### src/rtl/uart_fmt_pkg.sv
// Shared definitions for the hex formatter: ASCII codes, FSM states and
// the nibble-to-ASCII conversion.
package uart_fmt_pkg;

    localparam logic [7:0] CH_0  = 8'h30;
    localparam logic [7:0] CH_X  = 8'h78;
    localparam logic [7:0] CH_A  = 8'h41;
    localparam logic [7:0] CH_CR = 8'h0D;
    localparam logic [7:0] CH_LF = 8'h0A;

    typedef enum logic [2:0] {
        S_IDLE,
        S_PFX0,
        S_PFX1,
        S_DIGIT,
        S_CR,
        S_LF,
        S_DONE
    } state_t;

    // Uppercase hex digits: 0-9 map onto '0'.., 10-15 onto 'A'..
    function automatic logic [7:0] nib2ascii(input logic [3:0] nib);
        if (nib < 4'd10) begin
            return CH_0 + {4'h0, nib};
        end
        return CH_A + {4'h0, nib} - 8'd10;
    endfunction

endpackage

### src/rtl/uart_hex_tx.sv
// Prints one captured word as ASCII hex ("0x" prefix and CR/LF optional)
// into the UART TX FIFO, stalling whenever the FIFO reports full.
module uart_hex_tx
    import uart_fmt_pkg::*;
#(
    parameter int DATA_WIDTH   = 32,
    parameter int SEND_PREFIX  = 1,
    parameter int SEND_NEWLINE = 1
) (
    input  logic                  clk,
    input  logic                  reset,
    input  logic                  start,
    input  logic [DATA_WIDTH-1:0] din,
    output logic                  ready,
    output logic                  done_tick,
    input  logic                  tx_full,
    output logic                  wr_uart,
    output logic [7:0]            w_data
);

    localparam int NDIG = DATA_WIDTH / 4;
    localparam int CW   = (NDIG > 1) ? $clog2(NDIG) : 1;

    state_t                state_q, state_d;
    logic [DATA_WIDTH-1:0] data_q, data_d;
    logic [CW-1:0]         cnt_q, cnt_d;
    logic [3:0]            nib;

    always_ff @(posedge clk or negedge reset) begin
        if (!reset) begin
            state_q <= S_IDLE;
            data_q  <= '0;
            cnt_q   <= '0;
        end else begin
            state_q <= state_d;
            data_q  <= data_d;
            cnt_q   <= cnt_d;
        end
    end

    // Select the nibble addressed by the digit counter (MSB nibble first).
    always_comb begin
        nib = 4'h0;
        for (int i = 0; i < NDIG; i++) begin
            if (cnt_q == CW'(i)) begin
                nib = data_q[4*i +: 4];
            end
        end
    end

    always_comb begin
        state_d   = state_q;
        data_d    = data_q;
        cnt_d     = cnt_q;
        ready     = 1'b0;
        done_tick = 1'b0;
        wr_uart   = 1'b0;
        w_data    = 8'h00;
        case (state_q)
            S_IDLE: begin
                ready = 1'b1;
                if (start) begin
                    data_d  = din;
                    cnt_d   = CW'(NDIG - 1);
                    state_d = (SEND_PREFIX != 0) ? S_PFX0 : S_DIGIT;
                end
            end
            S_PFX0: begin
                w_data  = CH_0;
                wr_uart = ~tx_full;
                if (!tx_full) state_d = S_PFX1;
            end
            S_PFX1: begin
                w_data  = CH_X;
                wr_uart = ~tx_full;
                if (!tx_full) state_d = S_DIGIT;
            end
            S_DIGIT: begin
                w_data  = nib2ascii(nib);
                wr_uart = ~tx_full;
                if (!tx_full) begin
                    if (cnt_q == '0) begin
                        state_d = (SEND_NEWLINE != 0) ? S_CR : S_DONE;
                    end else begin
                        cnt_d = cnt_q - 1'b1;
                    end
                end
            end
            S_CR: begin
                w_data  = CH_CR;
                wr_uart = ~tx_full;
                if (!tx_full) state_d = S_LF;
            end
            S_LF: begin
                w_data  = CH_LF;
                wr_uart = ~tx_full;
                if (!tx_full) state_d = S_DONE;
            end
            S_DONE: begin
                done_tick = 1'b1;
                state_d   = S_IDLE;
            end
            default: state_d = S_IDLE;
        endcase
    end

endmodule

### config.mk
export PLATFORM = asap7
export DESIGN_NAME = uart_hex_tx
export DESIGN_NICKNAME = d
export VERILOG_FILES = /design/src/rtl/uart_fmt_pkg.sv /design/src/rtl/uart_hex_tx.sv
export SDC_FILE = /design/constraint.sdc
export NUM_CORES = 1
export LEC_CHECK = 0
export BUFFER_PORTS_ARGS = -buffer_cell BUFx2_ASAP7_75t_R
export CAP_MARGIN = 20
export CELL_PAD_IN_SITES_DETAIL_PLACEMENT = 1
export CELL_PAD_IN_SITES_GLOBAL_PLACEMENT = 1
export CORE_MARGIN = 1
export CORE_UTILIZATION = 45
export CORNER = BC
export CTS_CLUSTER_SIZE = 25
export DETAILED_ROUTE_END_ITERATION = 8
export PLACE_DENSITY = 0.81
export SLEW_MARGIN = 20
export SYNTH_ARGS = -nofsm -noshare
export SYNTH_HDL_FRONTEND = slang
export SYNTH_SLANG_ARGS = --single-unit
export TNS_END_PERCENT = 10
### constraint.sdc
# times in ps, capacitances in fF
create_clock -name clk -period 620 [get_ports clk]
set_input_delay 62 -clock clk [delete_from_list [all_inputs] [get_ports clk]]
set_output_delay 62 -clock clk [all_outputs]
set_load 1 [all_outputs]
# Word-level counts from Yosys, hierarchy flattened
# Index checks and enable logic that the tools add are counted.
# totals
output_inout_bits,11
ff_bits,38
word_cells,65
in_bits,36
# classes
eq_ne,21
magnitude_cmp,1
bitwise,1
add_sub_neg,4
n_reduce_logical,7
mux,28
# ops
op,count
one-hot mux 8 bit (5 select lines),1
two-way mux 4 bit,8
two-way mux 3 bit,10
== test 3 bit (second input constant),7
one-hot mux 3 bit (6 select lines),1
two-way mux 8 bit,2
inequality test 2 bit (second input constant),8
== test 3 x 2 -> 1 bit (second input constant),4
adder 7 x 4 -> 8 bit (first input constant),1
subtractor 8 x 4 -> 8 bit (second input constant),1
adder 6 x 4 -> 7 bit (first input constant),1
AND reduction 7 bit,1
== test 3 x 1 -> 1 bit (second input constant),2
logical NOT 3 bit,2
one-hot mux 3 bit (2 select lines),1
two-way mux 1 bit,5
OR reduction 5 bit,1
< comparator 4 bit (second input constant),1
AND reduction 4 bit,1
subtractor 3 x 1 -> 3 bit (second input constant),1
AND reduction 2 bit,1
nonzero test 2 bit,1
inverter 1 bit,1

# Longest topological paths before layout
# Gate-level depths: netlist (run 1).
# logic_depth
depth_word,14
ltp_mapped,10
mapped_depth_nobuf,7

# Worst setup path after synthesis (run 1)
# OpenSTA, ideal clock, no wires.
# synth_path
path_kind,flip-flop to output port
start,reg cnt_q[0]
end,out w_data[5]
path_buffers,3
path_stages_with_launch,11
required_time_ps,558.0
path_slack_ps,338.7
t_arrival_ps,219.3
path_cell_list,DFFASRHQNx1 > BUFx6f > INVx5 > BUFx12f > OR3x1 > OAI21x1 > AOI221x1 > AO22x2 > OR3x1 > OA211x2 > BUFx2
# synth_between
elab_chain_len,14
word_cells_on_any_way,25
classes_between,3 x add/sub; 1 x order compare; 7 x eq/ne; 13 x mux; 1 x reduce/logical
# synth_lines
item,line,rtl
"start, declared",uart_hex_tx.sv:26,"logic [CW-1:0] cnt_q, cnt_d;"
"start signal, assigned",uart_hex_tx.sv:37,cnt_q <= cnt_d;
logical NOT 3 bit,uart_hex_tx.sv:45,if (cnt_q == CW'(i)) begin
two-way mux 4 bit (7 in series),uart_hex_tx.sv:45,
two-way mux 4 bit *,uart_hex_tx.sv:45,
"parallel branches: the longest is 3 deep, another holds adder 7 x 4 -> 8 bit",n/a,
two-way mux 8 bit *,uart_fmt_pkg.sv:26,"return CH_A + {4'h0, nib} - 8'd10;"
one-hot mux 8 bit (5 select lines) *,uart_hex_tx.sv:59,case (state_q)
"end, declared",uart_hex_tx.sv:18,output logic [7:0] w_data
# Every way passes the cells marked *. The select of a mux whose other input is x is not followed.

# Final worst setup path (run 1)
# layout_path
start,reg cnt_q[1]
end,out w_data[4]
# Same word-level chain as after synthesis.

==> impl_metrics.json, run 1 <==
{
  "h-tree-depth": 2,
  "outcome": "finished, final reports clean",
  "syn2layout_area_growth_pct": 16.8,
  "nNetsFinal": 338,
  "first_iter_violations": 49,
  "grt_start_max_net_pins": 66,
  "dp_hpwl_um": 469,
  "post-cts-setup-buffer-count": 0,
  "fin_skew_ps": 3.20,
  "end_kind": "output port",
  "multi_input_area_sq_um": 15.4,
  "synth.most_common_cell": "AO21x1",
  "synth_top_cell_area_share_pct": 44.5,
  "synthCells": 228,
  "finalCriticalPeriod_ps": 368,
  "ir_drop_v": 0.00260,
  "tritoncts": "built",
  "async_flop_share_pct": 100,
  "cp.arrival_ps": 306,
  "synth_area_leaders": "DFFASRHQNx1 44%, AO21x1 12%, NOR2x1 10%, AND2x2 3.5%, BUFx2 2.0%",
  "required_ps": 558,
  "initial_core_util_pct": 45.9,
  "hp-class": "primary input to flop",
  "cts_buffers": 5,
  "crit_buf_inv": 2,
  "diodes": 0,
  "dieArea_sq_um": 110,
  "yosysTopAreaCell": "DFFASRHQNx1",
  "drt-pass1-iter-count": 2,
  "ys_seq_elements": 38,
  "max_slew_margin_pct": 40.3,
  "fmax_ghz": 2.71,
  "wirelength_um": 628,
  "gp_congestion": 0.531,
  "utilization_pct": 53.7,
  "finalHoldViolCount": 0,
  "io_pins": 47,
  "port_buffers": 45,
  "fill_cells": 508,
  "cts_resized": 0,
  "yosysSeqAreaShare_pct": 44.5,
  "rsz0062_at_grt": "no",
  "crit_chain": "INVx2, AO21x1, OAI21x1, AOI221x1, AO22x2, OR3x1, OA211x2, BUFx2",
  "synthesis.area_sq_um": 32.4,
  "grt_pass1_wl_um": 1050,
  "ys_types": 35,
  "yosys_warnings": 1,
  "gr-total-overflow": 0,
  "ant_nets": 0,
  "fp-row-count": 31,
  "drc_errors": 0,
  "vias_per_cell": 6.19,
  "clk_pin_slew_ps": 24,
  "cellLeakagePower_uw": 0.0179,
  "synth_common_cells": "46 x AO21x1, 38 x DFFASRHQNx1, 37 x NOR2x1",
  "slowest_stage": "DFFASRHQNx1",
  "clk_path_buf_depth": 2,
  "syn_area_per_cell_sq_um": 0.142,
  "crit_type": "flop to output port",
  "slew_viol_final": 0,
  "cpPeakStageDelay_ps": 86,
  "worst-r2r-setup-slack_ps": 367,
  "coreArea_sq_um": 70.5,
  "cts-root-buf": "BUFx2",
  "regArea_sq_um": 14.4,
  "drive_above_1_share_pct": 31.9,
  "cap_viol_max_count": 0,
  "tightestPinTransition_ps": 191,
  "setup_viol_count_final": 0,
  "via_count": 2248,
  "finalCritPeriodShare_pct": 59.4,
  "hold_buffers": 0,
  "avgRoutedWirePerCell_um": 1.73,
  "tns_ps": 0,
  "grt_pass1_vias": 2273,
  "p_per_area_mw_per_mm2": 14900,
  "setup.worst_path.start_class": "flop",
  "clock_sinks": 38,
  "synthFlopType": "DFFASRHQNx1",
  "crit_family": "compound AO/OA/AOI/OAI gates",
  "track_usage_pct": 7.42,
  "worstSkewPairLatency_ps": 38,
  "die_width_um": 10.5,
  "cp_max_fo": 18,
  "die-height_um": 10.5
}
-- cell families (layout without fill, tap and decap cells) --
| kind of cell | after synthesis | in the layout | share of synthesized area [%] |
|---|---|---|---|
| and+or+nand+nor | 83 | 83 | 23.2 |
| xor gates and xnor gates | 2 | 2 | 0.991 |
| DFF | 38 | 38 | 44.5 |
| other | 2 | 39 | 0.270 |
| buffers and inverters | 29 | 65 | 7.79 |
| AOI/OAI and AO/OA | 74 | 74 | 23.3 |
-- layer usage --
layer	track usage [%]	up-vias	wire length [um]
M6	0	0	0
M3	14.6	85	308
M2	16.1	1252	250
M4	2.57	30	39
M5	3.10	0	30
M1	-	881	-
M7	0	-	0
-- area by class of cell --
type	count	area share [%]
clock buffer	6	1.43
inverter	13	1.70
sequential	38	38.1
multi-input combinational	159	40.6
timing repair buffer	46	8.90
tap	62	4.78
tie	39	4.51
-- cell usage in the layout, fill, tap and decap left out --
cell type and count:
AND2x2 13, AND3x1 4, AND4x1 1, AND4x2 1, AO21x1 46, AO22x1 1
AO22x2 1, AO32x1 2, AOI211x1 2, AOI21x1 3, AOI221x1 1, BUFx2 50
BUFx3 1, BUFx8 1, DFFASRHQNx1 38, INVx1 11, INVx2 1, INVx5 1
NAND2x1 5, NAND3x1 1, NOR2x1 37, OA211x2 5, OA21x2 6, OA222x2 1
OA33x2 1, OAI21x1 5, OR2x2 7, OR3x1 7, OR3x2 3, OR4x1 2
OR4x2 2, TIEHIx1 38, TIELOx1 1, XOR2x2 2
-- worst register-to-register path: stages, from the launching register on --
cell and delay [ps]:
DFFASRHQNx1 69, AND3x1 31, AND2x2 21, BUFx3 46
NOR2x1 63, AO21x1 20
-- registers in the layout (all words and copies together), names as in the netlist --
signal / cells
data_q: 32
cnt_q: 3
state_q: 3
-- final timing paths --
kind                                        start                      to  cells past startpoint
min reg2reg                data_q[12]$_DFFE_PN0P_  data_q[12]$_DFFE_PN0P_                      2
min in group asynchronous                   reset  data_q[23]$_DFFE_PN0P_                      1
max in group asynchronous                   reset  state_q[2]$_DFFE_PN0P_                      1
max                          cnt_q[1]$_DFFE_PN0P_               w_data[4]                      8
max reg2reg                state_q[0]$_DFFE_PN0P_  data_q[23]$_DFFE_PN0P_                      5
min                                       din[27]  data_q[27]$_DFFE_PN0P_                      2
-- metrics by stage --
stage	instance area (sq um)	power, uW	setup WS (ps)	hold WS, ps	cells
final	37.8	564	252	33.3	363
after global routing	37.8	588	240	30.2	363
after floorplan	34.0	493	339	45.1	265
after global placement	37.3	518	301	52.6	357
after CTS	37.8	566	253	32.4	363
after detailed placement	37.3	520	299	53.1	357
-- where the power goes --
| part | internal, uW | switching, uW | total [uW] |
|---|---|---|---|
| clock | 18.2 | 28.7 | 46.9 |
| sequential | 157 | 54.9 | 212 |
| combinational | 168 | 138 | 305 |
| total | 343 | 221 | 564 |
Power figures use the tool's default switching activity.
==> inputs of run 2 (changes only) <==
--- a/config.mk
+++ b/config.mk
@@ -5,16 +5,17 @@
 export SDC_FILE = /design/constraint.sdc
 export NUM_CORES = 1
 export LEC_CHECK = 0
+export ABC_AREA = 1
 export BUFFER_PORTS_ARGS = -buffer_cell BUFx2_ASAP7_75t_R
 export CAP_MARGIN = 20
 export CELL_PAD_IN_SITES_DETAIL_PLACEMENT = 1
 export CELL_PAD_IN_SITES_GLOBAL_PLACEMENT = 1
 export CORE_MARGIN = 1
-export CORE_UTILIZATION = 45
+export CORE_UTILIZATION = 41
 export CORNER = BC
 export CTS_CLUSTER_SIZE = 25
 export DETAILED_ROUTE_END_ITERATION = 8
-export PLACE_DENSITY = 0.81
+export PLACE_DENSITY = 0.78
 export SLEW_MARGIN = 20
 export SYNTH_ARGS = -nofsm -noshare
 export SYNTH_HDL_FRONTEND = slang
==> constraint.sdc (replaced) <==
# times in ps, capacitances in fF
create_clock -name clk -period 315 [get_ports clk]
set_input_delay 31.5 -clock clk [delete_from_list [all_inputs] [get_ports clk]]
set_output_delay 31.5 -clock clk [all_outputs]
set_load 1 [all_outputs]
==> run 2 against run 1 <==
  * Area after synthesis up 7.4%
  * Hold slack worse by 31 ps
  * Clock skew up 1.1 ps
  * Via count up 9.8%
  * Sequential share of layout area down 3.8 points
  * Total power up 120%
  * Register-to-register slack worse by 320 ps
  * Die area up 14%
  * Non-clock buffer count up 10
  * Clock-buffer cell count up 1
==> impl_metrics.json, run 2 <==
{
  "async_flop_share_pct": 100,
  "cts_buffers": 5,
  "ys_seq_elements": 38,
  "tritoncts": "built",
  "worst_slack_ps": 7.43,
  "reg_top3": "data_q (32), cnt_q (3), state_q (3)",
  "via_count": 2469,
  "end_kind": "output port",
  "clk_pin_slew_ps": 28,
  "cts-root-buf": "BUFx2",
  "synth_common_cells": "38 x DFFASRHQNx1, 35 x NAND2x1, 25 x OA21x2",
  "diodes": 0,
  "syn_area_per_cell_sq_um": 0.135,
  "slowest_stage": "DFFASRHQNx1",
  "io_pins": 47,
  "ys_types": 28,
  "worstSkewPairLatency_ps": 40,
  "cap_viol_max_count": 0,
  "nNetsFinal": 378,
  "final_common_cell": "BUFx2",
  "vias_per_cell": 6.04,
  "yosys_warnings": 1,
  "fp-row-count": 33,
  "mostFrequentLayoutCells": "57 x BUFx2, 38 x DFFASRHQNx1, 38 x TIEHIx1, 35 x NAND2x1, 25 x OA21x2",
  "cts_resized": 0,
  "clk_path_buf_depth": 2,
  "coreArea_sq_um": 81.8,
  "setup_viol_count_final": 0,
  "grt_pass1_vias": 2395,
  "worst-r2r-setup-slack_ps": 42,
  "crit_path_start": "cnt_q[0]$_DFFE_PN0P_",
  "reg2reg_depth": 6,
  "crit_chain": "NAND2x2, INVx3, NAND2x2, OAI22x1, NOR2x1, NAND2x2, OAI21x1, INVx2, AO21x2, BUFx2",
  "dieArea_sq_um": 126,
  "grt_pass1_wl_um": 1170,
  "die_width_um": 11.2,
  "path_depth": 10,
  "crit_buf_inv": 3,
  "slew_viol_final": 0,
  "synthesis.area_sq_um": 34.8,
  "ant_nets": 0,
  "fmax_ghz": 3.25,
  "drt-pass1-iter-count": 3,
  "cellLeakagePower_uw": 0.0214,
  "dp_hpwl_um": 563,
  "r2r_end": "cnt_q[1]$_DFFE_PN0P_",
  "synth_top_cell_area_share_pct": 41.4,
  "max_slew_margin_pct": 60.7,
  "cp.arrival_ps": 276,
  "synthCells": 257,
  "clock_sinks": 38,
  "cpPeakStageDelay_ps": 78,
  "crit_family": "flip-flops",
  "dpl_worst_slack_ps": 52.4,
  "wirelength_um": 712,
  "finalCritPeriodShare_pct": 97.6,
  "grt_start_max_net_pins": 39,
  "yosysSeqAreaShare_pct": 41.4,
  "critical_path.endpoint": "w_data[6]",
  "cp_common_cell": "NAND2x2",
  "cp_max_fo": 7,
  "synth_area_leaders": "DFFASRHQNx1 41%, NAND2x1 8.8%, OA21x2 7.3%, AO21x1 5.5%, NOR2x1 5.0%",
  "track_usage_pct": 7.31,
  "tns_ps": 0,
  "largest_reg_flops": 32,
  "hp-class": "primary input to flop",
  "ir_drop_v": 0.00700,
  "top_register": "data_q",
  "syn2layout_area_growth_pct": 20.9,
  "gr-total-overflow": 0,
  "first_iter_violations": 63,
  "drc_errors": 0,
  "synth.most_common_cell": "DFFASRHQNx1",
  "setup.worst_path.start_class": "flop",
  "h-tree-depth": 2,
  "outcome": "finished, final reports clean",
  "p_per_area_mw_per_mm2": 29800,
  "gp_congestion": 0.538,
  "timing.rr.start": "state_q[1]$_DFFE_PN0P_",
  "synthFlopType": "DFFASRHQNx1",
  "crit_type": "flop to output port",
  "initial_core_util_pct": 42.5,
  "finalHoldViolCount": 0,
  "avgRoutedWirePerCell_um": 1.74,
  "finalCriticalPeriod_ps": 308,
  "tightestPinTransition_ps": 126,
  "drive_above_1_share_pct": 32.9,
  "required_ps": 284,
  "fin_skew_ps": 4.31,
  "die-height_um": 11.2,
  "port_buffers": 45,
  "yosysTopAreaCell": "DFFASRHQNx1"
}
[run 2: cell types whose count changed after synthesis, moves of 11 or more]
cell / previous run / this run
NAND2x1: 5 / 35
AO21x1: 46 / 22
OA21x2: 6 / 25
NOR2x1: 37 / 20
AND3x1: 4 / 19
INVx1: 11 / 22
[run 2: worst register-to-register path, stage delays in order, from the launching register on]
cell         delay (ps)
DFFASRHQNx1          66
AND3x1               56
NAND2x2              48
AOI22x1              47
INVx1                14
OR4x1                25
OA21x2               14
[run 2: where the power goes]
group | internal (uW) | switching [uW]
Combinational | 327 | 418
Clock | 49.8 | 64.9
Sequential | 312 | 81.4
[run 2: logic make-up after synthesis]
logic type,after synthesis,synth area share (%)
and+or+nand+nor,104,29.5
DFF,38,41.4
buffers and inverters,44,8.01
other,2,0.252
AOI/OAI and AO/OA,69,20.8
[run 2: cell type report]
| cell class | count | area, sq um |
|---|---|---|
| Fill cell | 601 | 39.8 |
| Multi-Input combinational cell | 173 | 17.5 |
| Timing Repair Buffer | 56 | 4.27 |
| Tap cell | 66 | 1.92 |
| Tie cell | 39 | 1.71 |
| Clock inverter | 1 | 0.102 |
| Sequential cell | 38 | 14.4 |
| Inverter | 29 | 1.46 |
| Clock buffer | 7 | 0.671 |
[run 2: worst min path at each step]
stage | from | endpoint | cells after the start
after floorplan | reset | cnt_q[0]$_DFFE_PN0P_ | 0
after global placement | din[21] | data_q[21]$_DFFE_PN0P_ | 2
after detailed placement | din[28] | data_q[28]$_DFFE_PN0P_ | 2
after CTS | din[12] | data_q[12]$_DFFE_PN0P_ | 2
after global routing | din[17] | data_q[17]$_DFFE_PN0P_ | 2
final | din[12] | data_q[12]$_DFFE_PN0P_ | 2
[run 2: per-layer routing]
layer | share of wire, % | wire length (um) | track usage [%]
M7 | 0 | 0 | 0
M6 | 0 | 0 | 0
M5 | 3.2 | 23 | 2.21
M4 | 6.9 | 49 | 2.39
M3 | 49 | 351 | 14.4
M2 | 40 | 287 | 16.8
[run 2: timing repair]
item	4_1_cts	5_1_grt
setup buffers	0	1
endpoints found under the hold margin	0	6
hold buffers	0	6
endpoints found under the setup margin	0	5
[run 2: stage by stage]
stage	power (uW)	utilization, %	cells	cell area [sq um]	hold WS (ps)
after floorplan	1050	-	294	36.4	14.6
after global placement	1130	49.7	394	40.7	47.8
after detailed placement	1140	49.7	394	40.7	48.0
after CTS	1250	50.7	402	41.5	2.01
after global routing	1300	51.4	409	42.0	0.122
final	1250	51.4	409	42.0	2.45
==> inputs of run 3 (changes only) <==
--- a/config.mk
+++ b/config.mk
@@ -10,6 +10,7 @@
 export CAP_MARGIN = 20
 export CELL_PAD_IN_SITES_DETAIL_PLACEMENT = 1
 export CELL_PAD_IN_SITES_GLOBAL_PLACEMENT = 1
+export CORE_ASPECT_RATIO = 1.4
 export CORE_MARGIN = 1
 export CORE_UTILIZATION = 41
 export CORNER = BC
==> run 3 against run 2 <==
  * Global-route usage shrank 0.40 points
  * Die area grew 0.41%
  * Hold slack gained 0.12 ps
  * Clock-buffer cell count grew 1
  * Highest routed layer unchanged
  * Sequential share of layout area shrank 0.29 points
==> impl_metrics.json, run 3 (synthesis gave the netlist of run 2 again) <==
{
  "fp-row-count": 40,
  "p_per_area_mw_per_mm2": 30100,
  "clk_pin_slew_ps": 16,
  "dp.cells": 407,
  "coreArea_sq_um": 83.4,
  "cpPeakStageDelay_ps": 52,
  "grt_start_max_net_pins": 39,
  "required_ps": 284,
  "total_power_uw": 1280,
  "outcome": "finished, final reports clean",
  "syn2layout_area_growth_pct": 21.9,
  "gp_congestion": 0.546,
  "slew_viol_final": 0,
  "finalCritPeriodShare_pct": 91.0,
  "cp_common_cell": "OAI21x1",
  "fmax_ghz": 3.49,
  "hold_buffers": 0,
  "diodes": 0,
  "wirelength_um": 690,
  "tightestPinTransition_ps": 136,
  "nNetsFinal": 374,
  "fin_cells": 419,
  "tns_ps": 0,
  "first_iter_violations": 21,
  "largest_reg_flops": 32,
  "reg_top3": "data_q (32), cnt_q (3), state_q (3)",
  "die-height_um": 12.9,
  "initial_core_util_pct": 41.7,
  "crit_family": "simple AND/OR/NAND/NOR gates",
  "hp-class": "primary input to flop",
  "die_width_um": 9.78,
  "end_kind": "output port",
  "slowest_stage": "DFFASRHQNx1",
  "finalCriticalPeriod_ps": 287,
  "cp_max_fo": 6,
  "avgRoutedWirePerCell_um": 1.65,
  "via_count": 2424,
  "vias_per_cell": 5.79,
  "crit_buf_inv": 2,
  "crit_chain": "BUFx6f, NOR2x2, NAND2x1, OAI21x1, NOR2x1, NAND3x1, OAI21x1, AND2x2, OAI21x1, BUFx2",
  "cts_buffers": 5,
  "top_register": "data_q",
  "track_usage_pct": 6.91,
  "cellLeakagePower_uw": 0.0216,
  "cts-root-buf": "BUFx4",
  "final_common_cell": "BUFx2",
  "ant_nets": 0,
  "h-tree-depth": 2,
  "tritoncts": "built",
  "cp.arrival_ps": 255,
  "rsz0062_at_grt": "no",
  "cts_resized": 0,
  "port_buffers": 45,
  "clock_sinks": 38,
  "clk_path_buf_depth": 2,
  "io_pins": 47,
  "setup.worst_path.start_class": "flop",
  "setup_viol_count_final": 0,
  "crit_type": "flop to output port",
  "dieArea_sq_um": 126,
  "drive_above_1_share_pct": 32.2,
  "finalHoldViolCount": 0,
  "max_slew_margin_pct": 57.5,
  "mostFrequentLayoutCells": "46 x BUFx2, 38 x DFFASRHQNx1, 38 x TIEHIx1, 35 x NAND2x1, 25 x OA21x2",
  "cap_viol_max_count": 0,
  "grt_pass1_vias": 2362,
  "grt_pass1_wl_um": 1120,
  "ir_drop_v": 0.00537,
  "gr-total-overflow": 0,
  "drc_errors": 0,
  "worstSkewPairLatency_ps": 41,
  "drt-pass1-iter-count": 3,
  "dp_hpwl_um": 547,
  "fin_skew_ps": 2.17
}
run 3: cell count changes in the layout (fill, tap and decap cells not counted):
cell,delta
BUFx2,-11
BUFx3,+2
BUFx4,+5
BUFx8,+1
INVx5,-1
run 3: where the power goes:
| part | switching, uW | internal [uW] |
|---|---|---|
| registers | 79.3 | 313 |
| clock network | 58.8 | 77.5 |
| logic | 420 | 330 |
run 3: metrics by stage:
step	util, %	area, sq um	setup WS [ps]	hold slack (ps)
after floorplan	-	36.4	94.1	14.6
after global placement	49.1	40.9	53.0	47.9
after detailed placement	49.1	40.9	52.0	48.0
after CTS	50.3	41.9	4.44	1.53
after global routing	50.8	42.4	17.2	0.698
final	50.8	42.4	28.3	2.57
run 3: worst paths after layout:
kind                                         from                      to  slack, ps  cells past startpoint
max                          cnt_q[1]$_DFFE_PN0P_               w_data[0]         28                     10
min                                        din[9]   data_q[9]$_DFFE_PN0P_          3                      2
max reg2reg                state_q[0]$_DFFE_PN0P_    cnt_q[1]$_DFFE_PN0P_         72                      7
min reg2reg                data_q[22]$_DFFE_PN0P_  data_q[22]$_DFFE_PN0P_         49                      2
max in group asynchronous                   reset   data_q[2]$_DFFE_PN0P_        277                      1
min in group asynchronous                   reset  data_q[16]$_DFFE_PN0P_          7                      1
run 3: timing repair:
item / in CTS / in global routing
endpoints found under the hold margin: 0 / 0
setup buffers: 0 / 4
endpoints found under the setup margin: 0 / 5
run 3: final cells by class:
type,instances,area (sq um)
multi-input cells,173,17.5
repair buffers,52,4.01
inverters,29,1.46
tie cells,39,1.71
flip-flops and latches,38,14.4
clock buffers,8,0.991
well taps,80,2.33
fillers,596,41.0
run 3: routing by layer:
layer,wire length (um),track usage [%]
M7,0,0
M6,0,0
M5,32,3.04
M4,36,1.97
M3,352,14.3
M2,268,14.6
